`src/rtl/logic_gate_unit_if.sv`:
```
// logic_gate_unit_if: beat-in/result-out stream bundle; out_zero/out_parity exist only with LOGIC_GATE_UNIT_FLAGS_EN
interface logic_gate_unit_if #(
   parameter int WIDTH = 8,
   parameter int CNT_W = 8
);
   logic             in_valid;
   logic             in_ready;
   logic [WIDTH-1:0] a;
   logic [WIDTH-1:0] b;
   logic [2:0]       op;
   logic             in_last;
   logic             out_valid;
   logic             out_ready;
   logic [WIDTH-1:0] Y;
   logic [CNT_W-1:0] out_beats;
`ifdef LOGIC_GATE_UNIT_FLAGS_EN
   logic             out_zero;
   logic             out_parity;
   modport master (
      output in_valid, a, b, op, in_last, out_ready,
      input  in_ready, out_valid, Y, out_beats, out_zero, out_parity
   );
   modport slave (
      input  in_valid, a, b, op, in_last, out_ready,
      output in_ready, out_valid, Y, out_beats, out_zero, out_parity
   );
`else
   modport master (
      output in_valid, a, b, op, in_last, out_ready,
      input  in_ready, out_valid, Y, out_beats
   );
   modport slave (
      input  in_valid, a, b, op, in_last, out_ready,
      output in_ready, out_valid, Y, out_beats
   );
`endif
endinterface

```
`src/rtl/logic_gate_unit.sv`:
```
// logic_gate_unit: registered op-selectable bitwise gate with multi-beat packet reduction; LOGIC_GATE_UNIT_FLAGS_EN adds out_zero/out_parity
module logic_gate_unit #(
   parameter int WIDTH = 8,
   parameter int CNT_W = 8
) (
   input logic clk,
   input logic rst_n,
   logic_gate_unit_if.slave bus
);
   localparam logic [0:0] IDLE = 1'b0;
   localparam logic [0:0] ACC  = 1'b1;
   localparam logic [CNT_W-1:0] CNT_MAX = '1;
   logic [0:0]       state;
   logic [2:0]       pkt_op, eff_op;
   logic [1:0]       fn;
   logic             inv, take;
   logic [WIDTH-1:0] acc, r, acc_n, res, y_q;
   logic [CNT_W-1:0] cnt, cnt_n, beats_q;
   logic             valid_q;
   // fn: 0 AND, 1 OR, 2 XOR, 3 pass a; the open packet keeps the op of its first beat
   always_comb begin
      eff_op = (state == ACC) ? pkt_op : bus.op;
      fn     = (eff_op == 3'd0 || eff_op == 3'd3) ? 2'd0 :
               (eff_op == 3'd1 || eff_op == 3'd4) ? 2'd1 :
               (eff_op == 3'd2 || eff_op == 3'd5) ? 2'd2 : 2'd3;
      inv    = eff_op inside {3'd3, 3'd4, 3'd5, 3'd6};
      r      = (fn == 2'd0) ? (bus.a & bus.b) :
               (fn == 2'd1) ? (bus.a | bus.b) :
               (fn == 2'd2) ? (bus.a ^ bus.b) : bus.a;
      acc_n  = (state == IDLE || fn == 2'd3) ? r :
               (fn == 2'd0) ? (acc & r) :
               (fn == 2'd1) ? (acc | r) : (acc ^ r);
      res    = inv ? ~acc_n : acc_n;
      cnt_n  = (state == IDLE) ? CNT_W'(1) : (cnt == CNT_MAX) ? cnt : cnt + CNT_W'(1);
   end
   assign bus.in_ready  = rst_n & (!valid_q | bus.out_ready);
   assign take          = bus.in_valid & bus.in_ready;
   assign bus.out_valid = valid_q;
   assign bus.Y         = y_q;
   assign bus.out_beats = beats_q;
   always_ff @(posedge clk) begin
      if (!rst_n) begin
         state   <= IDLE;
         pkt_op  <= 3'd0;
         acc     <= '0;
         cnt     <= '0;
         valid_q <= 1'b0;
         y_q     <= '0;
         beats_q <= '0;
      end else begin
         valid_q <= (take & bus.in_last) | (valid_q & !bus.out_ready);
         if (take) begin
            acc    <= acc_n;
            cnt    <= cnt_n;
            pkt_op <= eff_op;
            state  <= bus.in_last ? IDLE : ACC;
            if (bus.in_last) begin
               y_q     <= res;
               beats_q <= cnt_n;
            end
         end
      end
   end
`ifdef LOGIC_GATE_UNIT_FLAGS_EN
   logic zero_q, parity_q;
   assign bus.out_zero   = zero_q;
   assign bus.out_parity = parity_q;
   always_ff @(posedge clk) begin
      if (!rst_n) begin
         zero_q   <= 1'b0;
         parity_q <= 1'b0;
      end else if (take && bus.in_last) begin
         zero_q   <= (res == '0);
         parity_q <= ^res;
      end
   end
`endif
endmodule
```
`src/flat_wrapper.sv`:
```
// flat-port wrapper written by rule: the top's interface ports become plain ports
module logic_gate_unit_flat 
#(
   parameter int WIDTH = 8,
   parameter int CNT_W = 8
)
  (clk, rst_n, bus_in_valid, bus_a, bus_b, bus_op, bus_in_last, bus_out_ready, bus_in_ready, bus_out_valid, bus_Y, bus_out_beats);
  logic_gate_unit_if #(.WIDTH(WIDTH), .CNT_W(CNT_W)) bus_i ();
  input logic clk;
  input logic rst_n;
  input wire logic [$bits(bus_i.in_valid)-1:0] bus_in_valid;
  input wire logic [$bits(bus_i.a)-1:0] bus_a;
  input wire logic [$bits(bus_i.b)-1:0] bus_b;
  input wire logic [$bits(bus_i.op)-1:0] bus_op;
  input wire logic [$bits(bus_i.in_last)-1:0] bus_in_last;
  input wire logic [$bits(bus_i.out_ready)-1:0] bus_out_ready;
  output wire logic [$bits(bus_i.in_ready)-1:0] bus_in_ready;
  output wire logic [$bits(bus_i.out_valid)-1:0] bus_out_valid;
  output wire logic [$bits(bus_i.Y)-1:0] bus_Y;
  output wire logic [$bits(bus_i.out_beats)-1:0] bus_out_beats;
  assign bus_i.in_valid = bus_in_valid;
  assign bus_i.a = bus_a;
  assign bus_i.b = bus_b;
  assign bus_i.op = bus_op;
  assign bus_i.in_last = bus_in_last;
  assign bus_i.out_ready = bus_out_ready;
  assign bus_in_ready = bus_i.in_ready;
  assign bus_out_valid = bus_i.out_valid;
  assign bus_Y = bus_i.Y;
  assign bus_out_beats = bus_i.out_beats;
  logic_gate_unit #(.WIDTH(WIDTH), .CNT_W(CNT_W)) u_core (.clk(clk), .rst_n(rst_n), .bus(bus_i));
endmodule
```
`config.mk`:
```
export PLATFORM = ihp-sg13g2
export DESIGN_NAME = logic_gate_unit_flat
export DESIGN_NICKNAME = d
export VERILOG_FILES = /design/src/rtl/logic_gate_unit_if.sv /design/src/rtl/logic_gate_unit.sv /design/src/flat_wrapper.sv
export SDC_FILE = /design/constraint.sdc
export NUM_CORES = 1
export LEC_CHECK = 0
export BUFFER_PORTS_ARGS = -buffer_cell sg13g2_buf_2
export CELL_PAD_IN_SITES_DETAIL_PLACEMENT = 1
export CELL_PAD_IN_SITES_GLOBAL_PLACEMENT = 1
export CORE_ASPECT_RATIO = 0.75
export CORE_UTILIZATION = 30
export CTS_CLUSTER_SIZE = 5
export DETAILED_ROUTE_END_ITERATION = 8
export PLACE_DENSITY = 0.59
export SYNTH_ARGS = -nofsm -noshare
export SYNTH_HDL_FRONTEND = slang
export SYNTH_SLANG_ARGS = --single-unit
```
`constraint.sdc`:
```
create_clock -name clk -period 1.75 [get_ports clk]
set_clock_uncertainty 0.15 [all_clocks]
set_input_delay 0.35 -clock clk [delete_from_list [all_inputs] [get_ports clk]]
set_output_delay 0.35 -clock clk [all_outputs]
set_load 0.05 [all_outputs]
```
==> results of run 1 <==
[state kept, by name (all words and copies together) (netlist names)]
signal and cells:
u_core.acc 8, u_core.bus.Y 8, u_core.bus.out_beats 8, u_core.bus.out_valid 1, u_core.cnt 8, u_core.pkt_op 3
u_core.state 1
[synth_stat cells (5+ instances only)]
cell type  instances  area, sq um
a21oi_1           29        263.1
a221oi_1          16        232.2
a22oi_1           13        141.0
and2_1            21        190.5
and4_1             7        101.6
buf_1             17        123.4
dfrbpq_1          37         1813
inv_1             19        103.4
mux2_1             9        163.3
nand2_1           53        384.7
nand2b_1           6        54.43
nand3_1           40        362.9
nor2_1            24        174.2
nor4_1             6        65.32
o21ai_1           31        281.2
or2_1              5        45.36
[critical path, stage by stage (launching register included)]
cell      delay (ns)
dfrbpq_2        0.22
mux2_2          0.21
buf_2           0.13
nor2b_2         0.16
a221oi_1        0.14
nor4_1          0.17
a221oi_1        0.11
mux2_1          0.16
nand2_1         0.06
[routing by layer]
layer   GRT usage [%]  up-vias
Metal1              -     1560
Metal4              0        0
Metal2          15.27     1340
Metal5              0        -
Metal3          11.41       47
[path summary, 6_finish.rpt]
| kind | end | slack (ns) |
|---|---|---|
| setup / recovery | u_core.bus.Y[1] | 0.12 |
| hold / removal | u_core.bus.Y[5] | 0.13 |
| setup reg to reg | u_core.bus.Y[1] | 0.12 |
| hold reg to reg | u_core.bus.Y[5] | 0.13 |
[logic make-up after synthesis]
family,Yosys count,share of synthesized area [%]
and+or+nand+nor,182,32.44
AOI/OAI and AO/OA,93,19.61
buffers and inverters,41,5.915
DFF,37,36.70
muxes,10,3.711
xor gates and xnor gates,5,1.470
other,1,0.1470
[stage by stage]
stage               cell area, sq um  hold slack [ns]
floorplan                       5200           0.1270
global placement                5891           0.1216
detailed placement              5899           0.1322
CTS                             6129           0.1396
global route                    6222           0.1554
finish                          6222           0.1307
[power by group]
group          switching, mW  total (mW)  internal, mW
clock                  0.238       0.621         0.382
sequential            0.0267        1.24          1.21
combinational          0.261       0.441         0.180
total                  0.526        2.30          1.77
[what timing repair did]
action                     in CTS  in global routing
resized for setup               1                 10
setup buffers                   0                  4
pin swaps                       0                  4
hold endpoints to repair        0                  0
setup endpoints to repair       3                 13
cloned                          0                  0
[final cells by class]
type / count / area [sq um] / area share (%)
Multi-Input combinational cell: 290 / 2879 / 46.28
Sequential cell: 37 / 1816 / 29.19
Timing Repair Buffer: 101 / 925.3 / 14.87
Tie cell: 37 / 268.5 / 4.316
Clock buffer: 9 / 212.3 / 3.412
Inverter: 19 / 103.4 / 1.662
Clock inverter: 3 / 16.33 / 0.2625
==> impl_metrics.ini, run 1 <==
[clocking]
clock-sinks = 37
holdBufCountCts = 0
numCtsBuffers = 9
clkTransAtPathRegs_ns = 0.03
cts_tree = built
clock_latency_ns = 0.17
cts_max_level = 3
cts_root_buf = buf_8
clockBufferDepth = 2

[grt]
grt_start_max_net_pins = 9
overflow = 0
grt_pass1_vias = 3182
antenna_found_initial = 0
grt_usage_pct = 6.581
grt_pass1_wl_um = 20330

[sta]
tns_ns = 0
max_freq_ghz = 0.6123
setup_slack_ns = 0.1169
drv_fanout = 0
slew_violations = 0
period_needed_ns = 1.633
finalHoldViolations = 0
tightestPinTransition_ns = 0.2366
rsz0062_at_grt = true
slew_headroom_pct = 90.56
fin_crit_sh_pct = 93.32
setup_viol = 0

[synth]
avgSynthCellArea_sq_um = 13.38
syn_area_sq_um = 4939
synth-seq-cells = 37
synth.distinct_cells = 31
yosysSeqAreaShare_pct = 36.70
synth-warning-count = 1
synth_ff_type = dfrbpq_1
postSynthCellCount = 369

[run_status]
status = complete, no violations

[route]
top_layer = Metal4
vias = 2947
wl_um = 12700
wl_metal2_um = 6359
dr.pass1.iters = 4
ant_nets = 0
wl_per_cell_um = 25.60
routed_via_density = 5.942
wl_metal3_um = 6115
wl_metal4_um = 224
drc = 0
drt_iter0_drc = 220

[floorplanning]
die_h_um = 146.1
core_sq_um = 16210
pin_count = 42
core.rowCount = 29
nWellTaps = 0
die-area_sq_um = 26760
start_util_pct = 30.47
fp.dieW_um = 183.2

[place]
dp_hpwl_um = 10480
io_buffers = 41
pre_cts_slack_ns = -0.06990
placed_cells = 480
place_congestion = 0.4972

[worst_hold_path]
min_from = u_core.bus.Y[5]
worstHoldPathType = reg -> reg
whs_path_depth = 2

[critical_path]
start_kind = register
worstRegToRegCells = 8
reg2reg_from = u_core.state
criticalPathCategory = reg -> reg
worstSetupEndpointType = register
cp-startpoint = u_core.state
cp_data_arrival_time_ns = 1.54
worstPathMaxFanout = 8
required_ns = 1.65

[layout]
drive_gt1_share_pct = 16.13
stdcell_count = 496
final_util_pct = 38.39
nFillCells = 1234
num_antenna_cells = 0
final_cell_mix = nand2_1, buf_2, buf_1, nand3_1, tiehi
area_growth_pct = 25.97
fin_nets = 519

[power_and_ir_drop]
power.density_nw_per_um2 = 369.7
vdd_ir_drop_max_v = 0.007590
leakage_nw = 600.5
power_mw = 2.300

[flow_run]
cap_violations = 0
(Power assumes the default switching activity.)
==> run 2, diff against run 1 <==
- SETUP_SLACK_MARGIN: unset -> 0.2
==> run 2 against run 1 <==
Clock-buffer cell count unchanged. First-iteration DRC count decreased by 20%. Clock power decreased by 0.6%. Power decreased by 0.14%. Core utilization decreased by 0.16 points. Setup slack improved by 0.00066 ns. Wire length decreased by 0.76%. Cell count decreased by 1.0%. Maximum frequency about the same. Via count decreased by 2.7%. Sequential power about the same. Non-clock buffer count decreased by 5. Critical endpoint is now u_core.bus.Y[0].
==> impl_metrics.ini, run 2 (synthesis results as in run 1) <==
[power_and_ir_drop]
p_seq_share_pct = 54.0
p_comb_share_pct = 19.2
power.density_nw_per_um2 = 370.7
power_mw = 2.297
vdd_ir_drop_max_v = 0.005087
p_sw_share_pct = 22.74
switchingPower_mw = 0.5223
clock_power_share_pct = 26.9
p_int_mw = 1.774
leakage_nw = 601.3

[route]
ant_nets = 0
dr.pass1.iters = 4
vias = 2866
wl_per_cell_um = 25.67
drc = 0
wl_um = 12600
drt_iter0_drc = 177
routed_via_density = 5.837

[critical_path]
critical_path.most_common_cell = nand2_1
required_ns = 1.66
worst-path-buf-inv = 2
criticalPathCategory = reg -> reg
cpMaxStageDelayCell = dfrbpq_2
cp_top_family = simple AND/OR/NAND/NOR gates
worstSetupEndpointType = register
worstPathMaxFanout = 8
start_kind = register
cp_data_arrival_time_ns = 1.54
worstPathCellList = buf_2, nand3b_1, and2_2, buf_8, o21ai_1, nand2_1, a221oi_1, mux2_1, nand2_1
critical-path-max-stage-delay_ns = 0.23

[clocking]
clockBufferDepth = 2
cts_max_level = 3
holdBufCountCts = 0
numCtsBuffers = 9
cts_tree = built
clkTransAtPathRegs_ns = 0.03
cts_root_buf = buf_8
clock_latency_ns = 0.17
clock-sinks = 37

[floorplanning]
start_util_pct = 30.47
pin_count = 42
die_h_um = 146.1
nWellTaps = 0
core_sq_um = 16210
core.rowCount = 29
die-area_sq_um = 26760
fp.dieW_um = 183.2

[sta]
setup_slack_ns = 0.1176
drv_fanout = 0
setup_viol = 0
max_freq_ghz = 0.6126
period_needed_ns = 1.632
slew_headroom_pct = 86.25
finalHoldViolations = 0
rsz0062_at_grt = true
fin_crit_sh_pct = 93.28
slew_violations = 0
tightestPinTransition_ns = 0.3447

[grt]
antenna_found_initial = 0
overflow = 0
grt_start_max_net_pins = 9
grt_pass1_vias = 3214
grt_usage_pct = 6.562
grt_pass1_wl_um = 20400

[layout]
area_growth_pct = 25.46
multi_input_area_sq_um = 2870
final_common_cell = nand2_1
final_cell_mix = nand2_1, buf_2, nand3_1, buf_1, tiehi
fin_nets = 514
nFillCells = 1244
drive_gt1_share_pct = 16.90
seq_area_sq_um = 1816
num_antenna_cells = 0

[flow_run]
cap_violations = 0

[worst_hold_path]
worstHoldPathType = reg -> reg

[place]
io_buffers = 41
pre_cts_slack_ns = -0.05196
dp_hpwl_um = 10190
place_congestion = 0.4711

[run_status]
status = complete, no violations
run 2: worst register-to-register path, stage by stage, from the launching register on:
cell and delay (ns):
dfrbpq_2 0.23, buf_2 0.10, nand3b_1 0.18, and2_2 0.17
buf_8 0.10, o21ai_1 0.04, nand2_1 0.08, a221oi_1 0.21
mux2_1 0.21, nand2_1 0.04
run 2: layout make-up:
class,count,share of cell area [%]
clock inverters,3,0.2635
multi-input cells,290,46.32
repair buffers,96,14.67
clock buffers,9,3.426
flip-flops and latches,37,29.31
tie cells,37,4.334
inverters,19,1.669
run 2: power groups by stage:
stage	clock network (mW)	logic [mW]	registers, mW
2_1_floorplan	0	0.234	1.27
4_1_cts	0.637	0.434	1.24
5_1_grt	0.674	0.487	1.24
6_report	0.617	0.440	1.24
3_5_place_dp	0	0.413	1.25
3_3_place_gp	0	0.406	1.25
run 2: metal layers:
| metal | global-route usage, % | wire [um] |
|---|---|---|
| Metal5 | 0 | 0 |
| Metal4 | 0 | 89 |
| Metal3 | 11.40 | 6070 |
| Metal2 | 15.21 | 6444 |
run 2: per-stage QoR:
stage | instances | util, % | TNS, ns | hold WS, ns | cell area [sq um]
after floorplan | 405 | - | 0 | 0.1270 | 5231
after global placement | 471 | 35.87 | -0.002696 | 0.1288 | 5813
after detailed placement | 471 | 35.87 | -0.08263 | 0.1323 | 5813
after CTS | 490 | 38.09 | 0 | 0.1395 | 6173
after global routing | 491 | 38.23 | 0 | 0.1602 | 6196
final | 491 | 38.23 | 0 | 0.1356 | 6196
run 2: what timing repair did:
action,CTS,global route
pin swaps,19,8
endpoints found under the setup margin,16,19
endpoints found under the hold margin,0,0
setup buffers,7,1
resized for setup,17,5
run 2: path summary, 6_finish.rpt:
check             startpoint              end  slack [ns]  cells after the start
min          u_core.bus.Y[6]  u_core.bus.Y[6]        0.14                      2
min reg2reg  u_core.bus.Y[6]  u_core.bus.Y[6]        0.14                      2
max reg2reg     u_core.state  u_core.bus.Y[0]        0.12                      9
max             u_core.state  u_core.bus.Y[0]        0.12                      9
==> run 3, diff against run 2 <==
--- a/constraint.sdc
+++ b/constraint.sdc
@@ -4,2 +4,2 @@
 set_output_delay 0.35 -clock clk [all_outputs]
-set_load 0.05 [all_outputs]
+set_load 0.1 [all_outputs]
==> run 3 against run 2 <==
Combinational power up 13%. Setup slack improved by 0.014 ns. Non-clock buffer count rose by 11. Critical path type unchanged. Highest routed layer unchanged.
==> impl_metrics.ini, run 3 (synthesis results as in run 1) <==
[run_status]
status = complete, no violations

[power_and_ir_drop]
p_int_mw = 1.815
clock_power_share_pct = 27.5
power_mw = 2.397
p_sw_share_pct = 24.22
p_comb_share_pct = 20.7
switchingPower_mw = 0.5805
p_seq_share_pct = 51.8
power.density_nw_per_um2 = 376.6
leakage_nw = 600.4
vdd_ir_drop_max_v = 0.002046

[floorplanning]
start_util_pct = 30.47
nWellTaps = 0
fp.dieW_um = 183.2
core_sq_um = 16210
die-area_sq_um = 26760
core.rowCount = 29
die_h_um = 146.1
pin_count = 42

[grt]
overflow = 0
use_metal3_pct = 11.18
grt_pass1_vias = 3221
busiest_layer = Metal2
grt_pass1_wl_um = 20400
gr-usage-metal4_pct = 0
grt_usage_pct = 6.540
metal2_usage_pct = 15.39
grt_start_max_net_pins = 9
antenna_found_initial = 0

[route]
ant_nets = 0
drc = 0
routed_via_density = 5.836
dr.pass1.iters = 4
wl_um = 12790
vias = 2953
wl_per_cell_um = 25.28
drt_iter0_drc = 149

[layout]
nFillCells = 1200
fin_nets = 525
final_cell_mix = nand2_1, buf_2, buf_1, nand3_1, tiehi
num_antenna_cells = 0
area_growth_pct = 28.84
drive_gt1_share_pct = 18.77
stdcell_count = 506

[clocking]
clkTransAtPathRegs_ns = 0.03
cts_tree = built
clockBufferDepth = 2
holdBufCountCts = 0
clock_latency_ns = 0.17
numCtsBuffers = 9
cts_max_level = 3
clock-sinks = 37
cts_root_buf = buf_8

[critical_path]
start_kind = register
worstPathMaxFanout = 8
required_ns = 1.65
cp_data_arrival_time_ns = 1.52
criticalPathCategory = reg -> reg
worstSetupEndpointType = register

[place]
dp_hpwl_um = 10070
place_congestion = 0.4595
placed_cells = 478
pre_cts_slack_ns = -0.02999
io_buffers = 41

[sta]
fin_crit_sh_pct = 92.50
slew_headroom_pct = 91.13
max_freq_ghz = 0.6177
slew_violations = 0
rsz0062_at_grt = true
drv_fanout = 0
period_needed_ns = 1.619
setup_viol = 0
finalHoldViolations = 0
tightestPinTransition_ns = 0.2223
setup_slack_ns = 0.1312

[worst_hold_path]
worstHoldPathType = reg -> reg

[flow_run]
cap_violations = 0
run 3: worst paths after layout:
kind                                       from         endpoint  slack, ns  depth (start not counted)
worst max-delay path               u_core.state  u_core.bus.Y[6]       0.13                          8
worst min-delay path            u_core.bus.Y[6]  u_core.bus.Y[6]       0.13                          2
worst max register to register     u_core.state  u_core.bus.Y[6]       0.13                          8
worst min register to register  u_core.bus.Y[6]  u_core.bus.Y[6]       0.13                          2
run 3: final cells by class:
class | instances | area (sq um) | area share (%)
clock buffers | 13 | 241.3 | 3.792
clock inverters | 3 | 16.33 | 0.2566
inverters | 19 | 103.4 | 1.625
multi-input cells | 290 | 2919 | 45.88
flip-flops and latches | 37 | 1822 | 28.63
tie cells | 37 | 268.5 | 4.220
repair buffers | 107 | 992.5 | 15.60
run 3: timing repair:
item                                    4_1_cts  5_1_grt
pin swaps                                    11       15
endpoints found under the setup margin       16       20
setup buffers                                 9        3
resized for setup                            19       14
endpoints found under the hold margin         0        0
run 3: per-layer routing:
layer   vias up  routed length (um)
Metal5        -                   0
Metal4        0                 215
Metal3       40                5980
Metal2     1342                6595
Metal1     1571                   -
run 3: power groups by stage:
stage                     Clock [mW]  Combinational [mW]  Sequential, mW
after global placement             0               0.445            1.25
after detailed placement           0               0.450            1.25
final                          0.659               0.496            1.24
after floorplan                    0               0.237            1.31
after CTS                      0.680               0.482            1.24
after global routing           0.716               0.545            1.25
run 3: through the flow:
step           TNS (ns)  util [%]  hold WS (ns)  area (sq um)
2_1_floorplan         0         -        0.1270          5235
3_3_place_gp   -0.01675     36.05        0.1231          5842
3_5_place_dp   -0.03655     36.05        0.1292          5842
4_1_cts               0     38.71        0.1366          6274
5_1_grt               0     39.26        0.1571          6363
6_report              0     39.26        0.1310          6363
run 3: worst max-delay path, cell delays in order, from the launching register on:
cell and delay [ns]:
dfrbpq_2 0.25, mux2_2 0.24, buf_1 0.09, nor2b_2 0.14
a221oi_1 0.13, nor4_1 0.18, a221oi_1 0.11, mux2_1 0.16
nand2_1 0.05
